`config.mk`:
```
export PLATFORM = ihp-sg13g2
export DESIGN_NAME = fir_output_requant
export DESIGN_NICKNAME = d
export VERILOG_FILES = /design/src/rtl/fir_pkg.sv /design/src/rtl/sync_fifo.sv /design/src/rtl/fir_output_requant.sv
export SDC_FILE = /design/constraint.sdc
export NUM_CORES = 1
export LEC_CHECK = 0
export ABC_AREA = 1
export BUFFER_PORTS_ARGS = -buffer_cell sg13g2_buf_1
export CORE_UTILIZATION = 55
export DETAILED_ROUTE_END_ITERATION = 8
export PLACE_DENSITY = 0.8
export SLEW_MARGIN = 30
export SYNTH_ARGS = -nofsm -noshare
export SYNTH_HDL_FRONTEND = slang
export SYNTH_SLANG_ARGS = --single-unit
```
`constraint.sdc`:
```
create_clock -name clk -period 5.9 [get_ports clk]
set_input_delay 1.18 -clock clk [delete_from_list [all_inputs] [get_ports clk]]
set_output_delay 1.18 -clock clk [all_outputs]
set_load 0.05 [all_outputs]
```
`src/rtl/fir_pkg.sv`:
```
// Shared FIR constants, sample typedefs and a reference requantisation helper.
// Latency: n/a (declarations only).
// Backpressure: n/a.
package fir_pkg;

    localparam int FIR_TAPS        = 8;
    localparam int FIR_DATA_WIDTH  = 16;
    localparam int FIR_COEFF_WIDTH = 16;
    localparam int FIR_OUT_WIDTH   = 16;
    localparam int FIR_LATENCY     = 5;
    localparam int FIR_SUM_WIDTH   = FIR_DATA_WIDTH + FIR_COEFF_WIDTH + $clog2(FIR_TAPS);

    typedef logic signed [FIR_SUM_WIDTH-1:0] fir_sum_t;
    typedef logic signed [FIR_OUT_WIDTH-1:0] fir_sample_t;

    // Round half toward +inf, arithmetic shift right, then clamp to a signed
    // out_width range. Works on 64-bit values so any sum width up to 63 fits.
    function automatic logic signed [63:0] round_shift_sat(
        input logic signed [63:0] value,
        input int                 shift,
        input int                 out_width
    );
        logic signed [63:0] r;
        logic signed [63:0] max_v;
        logic signed [63:0] min_v;
        r     = (value + (64'sd1 <<< (shift - 1))) >>> shift;
        max_v = (64'sd1 <<< (out_width - 1)) - 64'sd1;
        min_v = -(64'sd1 <<< (out_width - 1));
        if (r > max_v) begin
            r = max_v;
        end else if (r < min_v) begin
            r = min_v;
        end
        return r;
    endfunction

endpackage

```
`src/rtl/sync_fifo.sv`:
```
// Small synchronous FIFO with wrap-bit pointers and a synchronous clear.
// Latency: write visible at the head one cycle later (no bypass).
// Backpressure: push while full is dropped (push_drop) unless a pop frees a slot the same cycle.
// Ports: clr empties the FIFO; push/push_dat write; pop consumes the head;
// pop_vld/pop_dat present the head (pop_dat is 0 when empty); level is occupancy.
module sync_fifo #(
    parameter int WIDTH = 16,
    parameter int DEPTH = 4
) (
    input  logic                       clk,
    input  logic                       rst_n,
    input  logic                       clr,
    input  logic                       push,
    input  logic [WIDTH-1:0]           push_dat,
    input  logic                       pop,
    output logic                       pop_vld,
    output logic [WIDTH-1:0]           pop_dat,
    output logic                       push_drop,
    output logic [$clog2(DEPTH):0]     level
);

    localparam int AW = $clog2(DEPTH);

    logic [AW:0]      wr_ptr_q, wr_ptr_d;
    logic [AW:0]      rd_ptr_q, rd_ptr_d;
    logic [WIDTH-1:0] mem_q [DEPTH];
    logic [WIDTH-1:0] mem_d [DEPTH];
    logic             empty, full, do_pop, do_push;

    assign empty = (wr_ptr_q == rd_ptr_q);
    // Same slot index, opposite lap bit: writer is a full lap ahead.
    assign full  = (wr_ptr_q[AW] != rd_ptr_q[AW]) && (wr_ptr_q[AW-1:0] == rd_ptr_q[AW-1:0]);
    assign level = wr_ptr_q - rd_ptr_q;

    assign do_pop    = pop && !empty && !clr;
    assign do_push   = push && (!full || do_pop) && !clr;
    assign push_drop = push && full && !do_pop && !clr;

    assign pop_vld = !empty;
    assign pop_dat = empty ? '0 : mem_q[rd_ptr_q[AW-1:0]];

    always_comb begin
        wr_ptr_d = wr_ptr_q;
        rd_ptr_d = rd_ptr_q;
        mem_d    = mem_q;
        if (clr) begin
            wr_ptr_d = '0;
            rd_ptr_d = '0;
        end else begin
            if (do_push) begin
                mem_d[wr_ptr_q[AW-1:0]] = push_dat;
                wr_ptr_d                = wr_ptr_q + 1'b1;
            end
            if (do_pop) begin
                rd_ptr_d = rd_ptr_q + 1'b1;
            end
        end
    end

    always_ff @(posedge clk or negedge rst_n) begin
        if (!rst_n) begin
            wr_ptr_q <= '0;
            rd_ptr_q <= '0;
            for (int i = 0; i < DEPTH; i++) begin
                mem_q[i] <= '0;
            end
        end else begin
            wr_ptr_q <= wr_ptr_d;
            rd_ptr_q <= rd_ptr_d;
            mem_q    <= mem_d;
        end
    end

endmodule

```
`src/rtl/fir_output_requant.sv`:
```
// Requantises the full-precision FIR sum: warm-up discard, round/shift, saturate, decimate, buffer.
// Latency: 2 cycles from in_data to out_data with the FIFO empty.
// Backpressure: out_valid/out_ready on the FIFO head; kept samples arriving while full are dropped and flagged.
// Ports: in_valid/in_data FIR sum in; decim_m decimation factor; flush restarts the
// pipeline; clr_flags clears sticky flags; out_valid/out_ready/out_data result stream;
// sat_flag/ovf_flag sticky status; fifo_level current occupancy.
module fir_output_requant
    import fir_pkg::*;
#(
    parameter int IN_WIDTH   = 35,
    parameter int OUT_WIDTH  = 16,
    parameter int SHIFT      = 15,
    parameter int WARMUP     = 12,
    parameter int FIFO_DEPTH = 4
) (
    input  logic                          clk,
    input  logic                          rst_n,
    input  logic                          in_valid,
    input  logic signed [IN_WIDTH-1:0]    in_data,
    input  logic        [3:0]             decim_m,
    input  logic                          flush,
    input  logic                          clr_flags,
    output logic                          out_valid,
    input  logic                          out_ready,
    output logic signed [OUT_WIDTH-1:0]   out_data,
    output logic                          sat_flag,
    output logic                          ovf_flag,
    output logic [$clog2(FIFO_DEPTH):0]   fifo_level
);

    localparam int RW  = IN_WIDTH + 1;
    localparam int WCW = $clog2(WARMUP + 1);

    localparam logic        [RW-1:0] ROUND_K = {{(RW-1){1'b0}}, 1'b1} << (SHIFT - 1);
    localparam logic signed [RW-1:0] SAT_MAX = {{(RW-OUT_WIDTH+1){1'b0}}, {(OUT_WIDTH-1){1'b1}}};
    localparam logic signed [RW-1:0] SAT_MIN = {{(RW-OUT_WIDTH+1){1'b1}}, {(OUT_WIDTH-1){1'b0}}};

    logic [WCW-1:0]       warm_cnt_q, warm_cnt_d;
    logic                 s1_valid_q, s1_valid_d;
    logic signed [RW-1:0] s1_r_q, s1_r_d;
    logic [3:0]           phase_q, phase_d;
    logic [3:0]           dm_q, dm_d;
    logic                 sat_flag_q, sat_flag_d;
    logic                 ovf_flag_q, ovf_flag_d;

    logic                 warm_done, accept, keep, clip;
    logic signed [RW-1:0] in_ext, rnd_sum;
    logic [3:0]           dm_load, dm_eff;
    logic [OUT_WIDTH-1:0] sat_val;
    logic                 fifo_drop;

    assign warm_done = (warm_cnt_q == WCW'(WARMUP));
    assign accept    = in_valid && warm_done && !flush;

    // Extra MSB keeps the rounding add from overflowing.
    assign in_ext  = {in_data[IN_WIDTH-1], in_data};
    assign rnd_sum = in_ext + $signed(ROUND_K);

    // The factor is latched only when a phase-0 sample is consumed, so a
    // decim_m change never splits a decimation frame.
    assign dm_load = (decim_m == 4'd0) ? 4'd1 : decim_m;
    assign dm_eff  = (phase_q == 4'd0) ? dm_load : dm_q;
    assign keep    = s1_valid_q && (phase_q == 4'd0) && !flush;

    always_comb begin
        clip    = 1'b0;
        sat_val = s1_r_q[OUT_WIDTH-1:0];
        if (s1_r_q > SAT_MAX) begin
            clip    = 1'b1;
            sat_val = SAT_MAX[OUT_WIDTH-1:0];
        end else if (s1_r_q < SAT_MIN) begin
            clip    = 1'b1;
            sat_val = SAT_MIN[OUT_WIDTH-1:0];
        end
    end

    always_comb begin
        warm_cnt_d = warm_cnt_q;
        s1_valid_d = accept;
        s1_r_d     = s1_r_q;
        phase_d    = phase_q;
        dm_d       = dm_q;
        if (flush) begin
            warm_cnt_d = '0;
            phase_d    = 4'd0;
        end else begin
            if (in_valid && !warm_done) begin
                warm_cnt_d = warm_cnt_q + WCW'(1);
            end
            if (accept) begin
                s1_r_d = rnd_sum >>> SHIFT;
            end
            if (s1_valid_q) begin
                if (phase_q == 4'd0) begin
                    dm_d = dm_load;
                end
                phase_d = (phase_q >= dm_eff - 4'd1) ? 4'd0 : phase_q + 4'd1;
            end
        end

        // Set beats clear when both happen in the same cycle.
        sat_flag_d = clr_flags ? 1'b0 : sat_flag_q;
        ovf_flag_d = clr_flags ? 1'b0 : ovf_flag_q;
        if (keep && clip) begin
            sat_flag_d = 1'b1;
        end
        if (fifo_drop) begin
            ovf_flag_d = 1'b1;
        end
    end

    always_ff @(posedge clk or negedge rst_n) begin
        if (!rst_n) begin
            warm_cnt_q <= '0;
            s1_valid_q <= 1'b0;
            s1_r_q     <= '0;
            phase_q    <= 4'd0;
            dm_q       <= 4'd1;
            sat_flag_q <= 1'b0;
            ovf_flag_q <= 1'b0;
        end else begin
            warm_cnt_q <= warm_cnt_d;
            s1_valid_q <= s1_valid_d;
            s1_r_q     <= s1_r_d;
            phase_q    <= phase_d;
            dm_q       <= dm_d;
            sat_flag_q <= sat_flag_d;
            ovf_flag_q <= ovf_flag_d;
        end
    end

    sync_fifo #(
        .WIDTH (OUT_WIDTH),
        .DEPTH (FIFO_DEPTH)
    ) u_fifo (
        .clk       (clk),
        .rst_n     (rst_n),
        .clr       (flush),
        .push      (keep),
        .push_dat  (sat_val),
        .pop       (out_ready),
        .pop_vld   (out_valid),
        .pop_dat   (out_data),
        .push_drop (fifo_drop),
        .level     (fifo_level)
    );

    assign sat_flag = sat_flag_q;
    assign ovf_flag = ovf_flag_q;

endmodule

```
==> results of run 1 <==
## placed cells by master, fill, tap and decap left out, types with 4 or more instances in the layout
master    netlist  layout
a21o_1          6       6
a21oi_1        55      55
a221oi_1       17      17
buf_1          29     111
buf_8           0      16
dfrbpq_1      106     106
inv_1          66      72
nand2_1        92      92
nand2b_1        5       5
nand3_1        10      10
nor2_1         57      57
nor2b_1         4       4
nor3_1         13      13
nor3_2          4       4
o21ai_1       100     100
xnor2_1        13      13
## final cells by class
| cell class | count | area, µm² | area share |
|---|---|---|---|
| Inverter | 67 | 366.5 | 0.03538 |
| Clock inverter | 6 | 32.66 | 0.003152 |
| Clock buffer | 17 | 391.9 | 0.03783 |
| Timing Repair Buffer | 111 | 805.6 | 0.07776 |
| Sequential cell | 106 | 5193 | 0.5012 |
| Multi-Input combinational cell | 394 | 3571 | 0.3447 |
## cells by family (layout without fill, tap and decap cells)
family                    Yosys count  count (layout)  synth area share
AOI/OAI and AO/OA                 180             180            0.1872
and+or+nand+nor                   198             198            0.1693
DFF                               106             106            0.5551
muxes                               1               1          0.001940
xor gates and xnor gates           15              15           0.02327
buffers and inverters              97             201           0.06323
## flip-flops by register name (all words and copies together) (netlist names)
name             cells
u_fifo.mem_q        64
s1_r_q              21
dm_q                 4
phase_q              4
warm_cnt_q           4
u_fifo.rd_ptr_q      3
u_fifo.wr_ptr_q      3
ovf_flag             1
s1_valid_q           1
sat_flag             1
## per-stage QoR
step,hold slack [ns],util,total power [mW],std cells,cell area [µm²]
floorplan,0.2619,-,1.014,597,9355
global placement,0.2768,0.5943,1.038,678,9936
detailed placement,0.2819,0.5943,1.040,678,9936
CTS,0.2933,0.6197,1.411,701,10360
global route,0.3033,0.6197,1.443,701,10360
finish,0.2917,0.6197,1.404,701,10360
## layer usage
| layer | GRT usage | vias up |
|---|---|---|
| Metal2 | 0.2099 | 1956 |
| Metal3 | 0.1350 | 79 |
| Metal5 | 0 | - |
| Metal1 | - | 2281 |
| Metal4 | 0.0008429 | 0 |
## worst register-to-register path, stage delays in order, from the launching register on
cell and delay, ns:
dfrbpq_1 0.23, xnor2_1 0.16, nor2b_1 0.16, nand3b_1 0.16, nand2_1 0.08, inv_1 0.06, nand2_1 0.07, nor2_1 0.05
inv_1 0.07, buf_1 0.17, buf_1 0.16, buf_1 0.14, buf_1 0.14, buf_1 0.19, nand2_1 0.08, o21ai_1 0.05
## power by group
part,switching (mW),internal [mW]
Sequential,0.00362,0.977
Clock,0.166,0.208
Combinational,0.0340,0.0150
## how the worst max path moves through the flow
| stage | startpoint | endpoint | slack [ns] | depth (start not counted) |
|---|---|---|---|---|
| after floorplan | u_fifo.rd_ptr_q[0] | out_data[10] | 2.99 | 7 |
| after global placement | in_data[14] | s1_r_q[19] | 2.87 | 13 |
| after detailed placement | in_data[14] | s1_r_q[19] | 2.79 | 13 |
| after CTS | u_fifo.rd_ptr_q[0] | out_data[10] | 2.83 | 9 |
| after global routing | u_fifo.rd_ptr_q[0] | out_data[10] | 2.67 | 9 |
| final | u_fifo.rd_ptr_q[0] | out_data[10] | 2.83 | 9 |
==> results.tsv, run 1 <==
metric	value	unit
ios	67	
grt_overflow	0	
cts_tree	done	
yosysWarnings	1	
postCtsSetupBuffers	0	
synth_ff_type	dfrbpq_1	
worst_pin_slew	0.3712	ns
rows	34	
path_cells	buf_1 -> buf_1 -> buf_1 -> buf_1 -> o21ai_1 -> a21oi_1 -> a221oi_1 -> nor2_1 -> buf_1	
fin_crit_sh	0.5209	
dp_hpwl	12.57	mm
first_pass_iters	4	
antenna_found_initial	0	
cap_violations	0	
skew	0.003284	ns
finalWorstPathRequiredPeriod	3.074	ns
grt_max_degree	17	
viasPerCell	6.157	
ys_seq_elements	106	
ys_types	27	
cts_resized	0	
yosysTopAreaCellShare	0.5551	
vdd_drop_max	0.001412	V
start_kind	register	
hold_start	u_fifo.mem_q[17]	
reg2reg_slack	3.80	ns
cp_top_family	buffers and inverters	
grt_usage	0.08447	
r2r-end	u_fifo.mem_q[10]	
port_buffers	52	
syn_nets	642	
clk_latency	0.34	ns
nFillCells	861	
gp_congestion	0.5197	
synthTopCellsByArea	dfrbpq_1 56%, o21ai_1 9.7%, nand2_1 7.1%, a21oi_1 5.3%, nor2_1 4.4%	
syn_to_final_growth	10.74	%
path_clk_slew	0.04	ns
htree_levels	4	
required	4.72	ns
avgSynthCellArea	15.67	µm²
synthesis.area	9355	µm²
critPathSlowestCell	dfrbpq_1	
hold_viol_final	0	
setup_tns	0	ns
grt_pass1_wl	26.96	mm
final_nets	742	
synth_common_cells	106 x dfrbpq_1, 100 x o21ai_1, 92 x nand2_1, 66 x inv_1, 57 x nor2_1	
yosysMostFrequentCell	dfrbpq_1	
holdPathEnd	u_fifo.mem_q[17]	
cts.path.max_buffers	2	
coreArea	16720	µm²
slew_violations	0	
cts.sinks	106	
yosysSeqAreaShare	0.5551	
nWellTaps	0	
slew_headroom	0.8520	
whs_path_depth	2	
dieHeight	165.4	µm
violations	fanout limit	
fp.dieW	165.4	µm
postCtsHoldBufs	0	
cts_made_buffers	17	
die_area	27360	µm²
ant_nets	0	
fmax	325.4	MHz
place_ws	2.787	ns
initial_core_util	0.5596	
wl_metal2	8.564	mm
synth_top_cell_by_area	dfrbpq_1	
drive_gt1_frac	0.03709	
path_buf_inv	5	
wl_per_cell	22.82	µm
worstPathArrival	1.89	ns
cp-end-kind	primary output	
rr_startpoint	u_fifo.wr_ptr_q[1]	
rr_worst_depth	15	
cts_root_buf	buf_4	
route.metal3.wl	7.135	mm
top_layer	Metal4	
drcViolationCount	0	
route.vias.total	4316	
power.leakage	445.3	nW
drt_wl_total	16.00	mm
drv_fanout	1	
cpMostUsedCell	buf_1	
crit_type	reg2out	
wl_metal4	296	µm
hp-class	reg2reg	
first_iter_violations	249	
crit_fanout	8	
diodes	0	
netlist_instances	597	
pwr_density_cell	135.5	nW/µm²
grt_pass1_vias	4472	
status	finished with violations	
rsz0062_at_grt	false	
cpPeakStageDelay	0.23	ns
fin_ws	2.826	ns
setup_viol	0	
Note: power is estimated with default switching activity, not from simulation.
==> run 2: changes to the inputs <==
Clock period 5.9 ns to 2.9 ns, I/O delays scaled along.
==> run 2 against run 1 <==
The run still ends with fanout limit unresolved. Wire length hardly changed. First-iteration DRC count decreased by 23%. Hold slack improved by 0.0013 ns. Total power up 100%. Critical path depth shrank 1. Sequential share of layout area barely moved. Non-clock buffer count grew 1. Sequential cell count did not move. Count of clock-buffer cells in the layout unchanged. Cell count increased by 0.14%. Clock power is 100% higher. Via count increased by 0.86%. Critical endpoint is now out_data[11]. Largest cell class unchanged.
==> results.tsv, run 2 (synthesized netlist as in run 1, its figures left out) <==
metric	value	unit
path_buf_inv	4	
final_nets	743	
cp-startpoint	u_fifo.wr_ptr_q[1]	
cpPeakStageDelay	0.23	ns
cts_tree	done	
worst_pin_slew	0.3035	ns
coreArea	16720	µm²
drcViolationCount	0	
final_common_cell	buf_1	
viasPerCell	6.201	
required	2.32	ns
fp.dieW	165.4	µm
grt_pass1_wl	26.24	mm
finalPower	2.860	mW
cpMostUsedCell	buf_1	
rows	34	
grt_max_degree	17	
wl_per_cell	22.78	µm
grt_pass1_vias	4428	
power.leakage	445.9	nW
antenna_found_initial	0	
drt_wl_total	15.99	mm
cp-end-kind	primary output	
cap_violations	0	
setup_viol	0	
first_pass_iters	4	
route.metal3.wl	7.259	mm
clk_latency	0.34	ns
pwr_density_cell	275.9	nW/µm²
slew_violations	0	
finalWorstPathRequiredPeriod	2.330	ns
status	finished with violations	
slew_headroom	0.8790	
whs_path_depth	2	
setup_tns	0	ns
path_clk_slew	0.04	ns
ios	67	
htree_levels	4	
postCtsSetupBuffers	0	
rsz0062_at_grt	false	
final_cell_mix	111 x buf_1, 106 x dfrbpq_1, 100 x o21ai_1, 92 x nand2_1, 72 x inv_1	
route.vias.total	4353	
diodes	0	
grt_overflow	0	
critPathSlowestCell	dfrbpq_1	
nWellTaps	0	
cts_resized	0	
cts.sinks	106	
cp_top_family	buffers and inverters	
cts.path.max_buffers	2	
wl_metal4	394	µm
die_area	27360	µm²
crit_type	reg2out	
largestRegisters	u_fifo.mem_q: 64 flops, s1_r_q: 21 flops	
fmax	429.2	MHz
nFillCells	857	
cts_root_buf	buf_4	
worstPathArrival	1.75	ns
gp_congestion	0.5195	
fin_crit_sh	0.8035	
dieHeight	165.4	µm
reg2reg_slack	1.08	ns
r2r-end	phase_q[1]	
syn_to_final_growth	10.84	%
crit_fanout	8	
drv_fanout	1	
top_register	u_fifo.mem_q	
postCtsHoldBufs	0	
hp-class	reg2reg	
grt_usage	0.08373	
start_kind	register	
largest_reg_flops	64	
ant_nets	0	
wl_metal2	8.335	mm
cts_made_buffers	17	
rr_startpoint	phase_q[0]	
rr_worst_depth	13	
port_buffers	52	
vdd_drop_max	0.002072	V
hold_viol_final	0	
cp-endpoint	out_data[11]	
skew	0.006287	ns
violations	fanout limit	
drive_gt1_frac	0.03846	
dp_hpwl	12.59	mm
path_cells	xnor2_1 -> nor2b_1 -> nand2_1 -> inv_1 -> buf_1 -> buf_1 -> nor2_1 -> buf_1	
initial_core_util	0.5596	
first_iter_violations	192	
cp.depth	8	
-- run 2: cell count changes in the layout (fill, tap and decap cells not counted), sizes merged --
cell / previous run / this run
buf: 128 / 129
-- run 2: worst min path at each step --
stage	to	slack (ns)	start
detailed placement	u_fifo.mem_q[29]	0.28	u_fifo.mem_q[29]
floorplan	warm_cnt_q[3]	0.26	warm_cnt_q[3]
global route	u_fifo.mem_q[4]	0.31	u_fifo.mem_q[4]
CTS	u_fifo.mem_q[29]	0.29	u_fifo.mem_q[29]
finish	u_fifo.mem_q[57]	0.29	u_fifo.mem_q[57]
global placement	warm_cnt_q[3]	0.27	warm_cnt_q[3]
-- run 2: power breakdown --
group	switching, mW	internal, mW
Clock	0.342	0.423
Combinational	0.0688	0.0304
Sequential	0.00751	1.99
-- run 2: stage by stage --
step                area [µm²]  setup WS (ns)  hold WS [ns]  instances  utilization
CTS                      10370         0.5341        0.2928        702       0.6203
global placement          9945         0.4897        0.2748        679       0.5949
detailed placement        9945         0.3449        0.2824        679       0.5949
finish                   10370         0.5698        0.2929        702       0.6203
floorplan                 9355         0.5887        0.2619        597            -
global route             10370         0.3427        0.3053        702       0.6203
-- run 2: final cells by class --
| cell class | instances | area [µm²] | area share |
|---|---|---|---|
| repair buffers | 112 | 814.7 | 0.07857 |
| flip-flops and latches | 106 | 5193 | 0.5008 |
| multi-input cells | 394 | 3571 | 0.3444 |
| clock buffers | 17 | 391.9 | 0.03780 |
| inverters | 67 | 366.5 | 0.03535 |
| clock inverters | 6 | 32.66 | 0.003150 |
-- run 2: routing by layer --
metal,track usage,vias up,share of wire
Metal1,-,2286,-
Metal2,0.2070,1995,0.52
Metal5,0,-,0
Metal3,0.1353,72,0.45
Metal4,0,0,0.025
-- run 2: worst min-delay path, cell delays in order, from the launching register on --
cell and delay (ns):
dfrbpq_1 0.18, nand2_1 0.04, o21ai_1 0.04
==> run 3: changes to the inputs <==
Settings changed: CORE_UTILIZATION 55 to 52.
Clock period 2.9 ns to 1.94 ns, I/O delays scaled along.
==> run 3 against run 2 <==
The run still ends with fanout limit unresolved. Worst setup slack lost 0.46 ns. Register-to-register slack worse by 0.92 ns. Total power up 49%. Hold slack worse by 0.079 ns. Sequential cell count unchanged. Clock power is 48% higher. Critical path depth unchanged. Clock skew shrank 0.0025 ns. Wire length is 5.0% higher. Die area grew 4.5%. Critical endpoint is now out_data[8]. Highest routed layer is now Metal5.
==> results.tsv, run 3 (synthesized netlist as in run 1, its figures left out) <==
metric	value	unit
critPathSlowestCell	dfrbpq_2	
slew_headroom	0.8663	
grt_pass1_wl	27.63	mm
final_cell_mix	105 x dfrbpq_1, 100 x o21ai_1, 99 x buf_1, 91 x nand2_1, 71 x inv_1	
largestRegisters	u_fifo.mem_q: 64 flops, s1_r_q: 21 flops	
worstPathArrival	1.44	ns
grt_pass1_vias	4642	
top_register	u_fifo.mem_q	
rsz0062_at_grt	false	
cpMostUsedCell	buf_2	
final_common_cell	dfrbpq_1	
fp.dieW	169.1	µm
dieHeight	169.1	µm
grt_overflow	0	
setup_tns	0	ns
clk_latency	0.34	ns
path_clk_slew	0.04	ns
pwr_density_cell	400.4	nW/µm²
violations	fanout limit	
hold_viol_final	0	
required	1.55	ns
cap_violations	0	
placed_area	10170	µm²
gp_congestion	0.5311	
slew_violations	0	
route.vias.total	4486	
grt_max_degree	17	
first_iter_violations	218	
crit_type	reg2out	
dp_hpwl	13.31	mm
nFillCells	914	
hp-class	in2reg	
worst_hold_slack	0.2137	ns
cp_top_family	buffers and inverters	
drcViolationCount	0	
antenna_found_initial	0	
syn_to_final_growth	13.85	%
cts_made_buffers	17	
route.metal3.wl	7.311	mm
skew	0.003831	ns
power.leakage	493.2	nW
cts.sinks	106	
crit_fanout	8	
status	finished with violations	
die_area	28610	µm²
cts_tree	done	
path_cells	buf_2 -> buf_2 -> buf_2 -> o21ai_1 -> a21oi_1 -> a221oi_1 -> nor2_2 -> buf_2	
cpPeakStageDelay	0.24	ns
path_buf_inv	4	
htree_levels	4	
port_buffers	52	
postCtsHoldBufs	0	
place_ws	-0.08932	ns
cp-end-kind	primary output	
grt_usage	0.08198	
first_pass_iters	4	
initial_core_util	0.5299	
drt_wl_total	16.79	mm
wl_metal2	8.776	mm
setup_viol	0	
fin_ws	0.1107	ns
wl_metal4	700	µm
fmax	546.7	MHz
fin_crit_sh	0.9429	
nWellTaps	0	
final_nets	760	
cts.path.max_buffers	2	
final_area	10650	µm²
finalWorstPathRequiredPeriod	1.829	ns
coreArea	17650	µm²
diodes	0	
wl_per_cell	23.36	µm
worst_pin_slew	0.3352	ns
cts_root_buf	buf_4	
viasPerCell	6.239	
start_kind	register	
ant_nets	0	
rows	35	
drive_gt1_frac	0.09875	
largest_reg_flops	64	
vdd_drop_max	0.004549	V
drv_fanout	1	
ios	67	
## run 3: where the power goes
group	total [mW]	switching (mW)	internal [mW]
Sequential	2.98	0.0109	2.97
Clock	1.13	0.498	0.632
Combinational	0.151	0.105	0.0466
## run 3: layer usage
layer,vias to the layer above,part of all wire,global-route usage
Metal4,2,0.042,0.0004790
Metal1,2315,-,-
Metal5,-,0.00030,0
Metal3,125,0.44,0.1263
Metal2,2044,0.52,0.2106
## run 3: metrics by stage
step                cells  total power, mW    util
floorplan             597            3.085       -
global placement      695            3.159  0.5761
detailed placement    695            3.167  0.5761
global route          719            4.371  0.6033
finish                719            4.265  0.6033
CTS                   718            4.285  0.6010
## run 3: path summary, 6_finish.rpt
kind | start | depth (start not counted) | slack [ns] | to
min in group asynchronous | rst_n | 1 | 0.38 | u_fifo.mem_q[55]
min reg2reg | warm_cnt_q[3] | 1 | 0.29 | warm_cnt_q[3]
min | clr_flags | 2 | 0.21 | sat_flag
max reg2reg | phase_q[0] | 14 | 0.16 | phase_q[1]
max | u_fifo.rd_ptr_q[0] | 8 | 0.11 | out_data[8]
max in group asynchronous | rst_n | 3 | 1.02 | u_fifo.mem_q[60]
## run 3: area by class of cell
class | count | area, µm² | share of cell area
Sequential cell | 106 | 5195 | 0.4877
Inverter | 67 | 372.0 | 0.03492
Multi-Input combinational cell | 394 | 3618 | 0.3397
Timing Repair Buffer | 129 | 1041 | 0.09779
Clock inverter | 6 | 32.66 | 0.003066
Clock buffer | 17 | 391.9 | 0.03680
## run 3: worst register-to-register path, stage by stage, from the launching register on
cell and delay [ns]:
dfrbpq_1 0.23, nor2_1 0.07, nand3_1 0.09, buf_1 0.15
inv_1 0.05, o21ai_1 0.04, nand2_1 0.10, nor2_1 0.15
nand2_1 0.10, xor2_1 0.13, a221oi_1 0.15, nor2_1 0.06
nor2_1 0.16, nand3b_1 0.13, o21ai_1 0.06
## run 3: timing repair
item / in CTS / in global routing
endpoints found under the setup margin: 10 / 15
gates resized for setup: 9 / 13
pin swaps: 0 / 1
setup buffers: 0 / 1
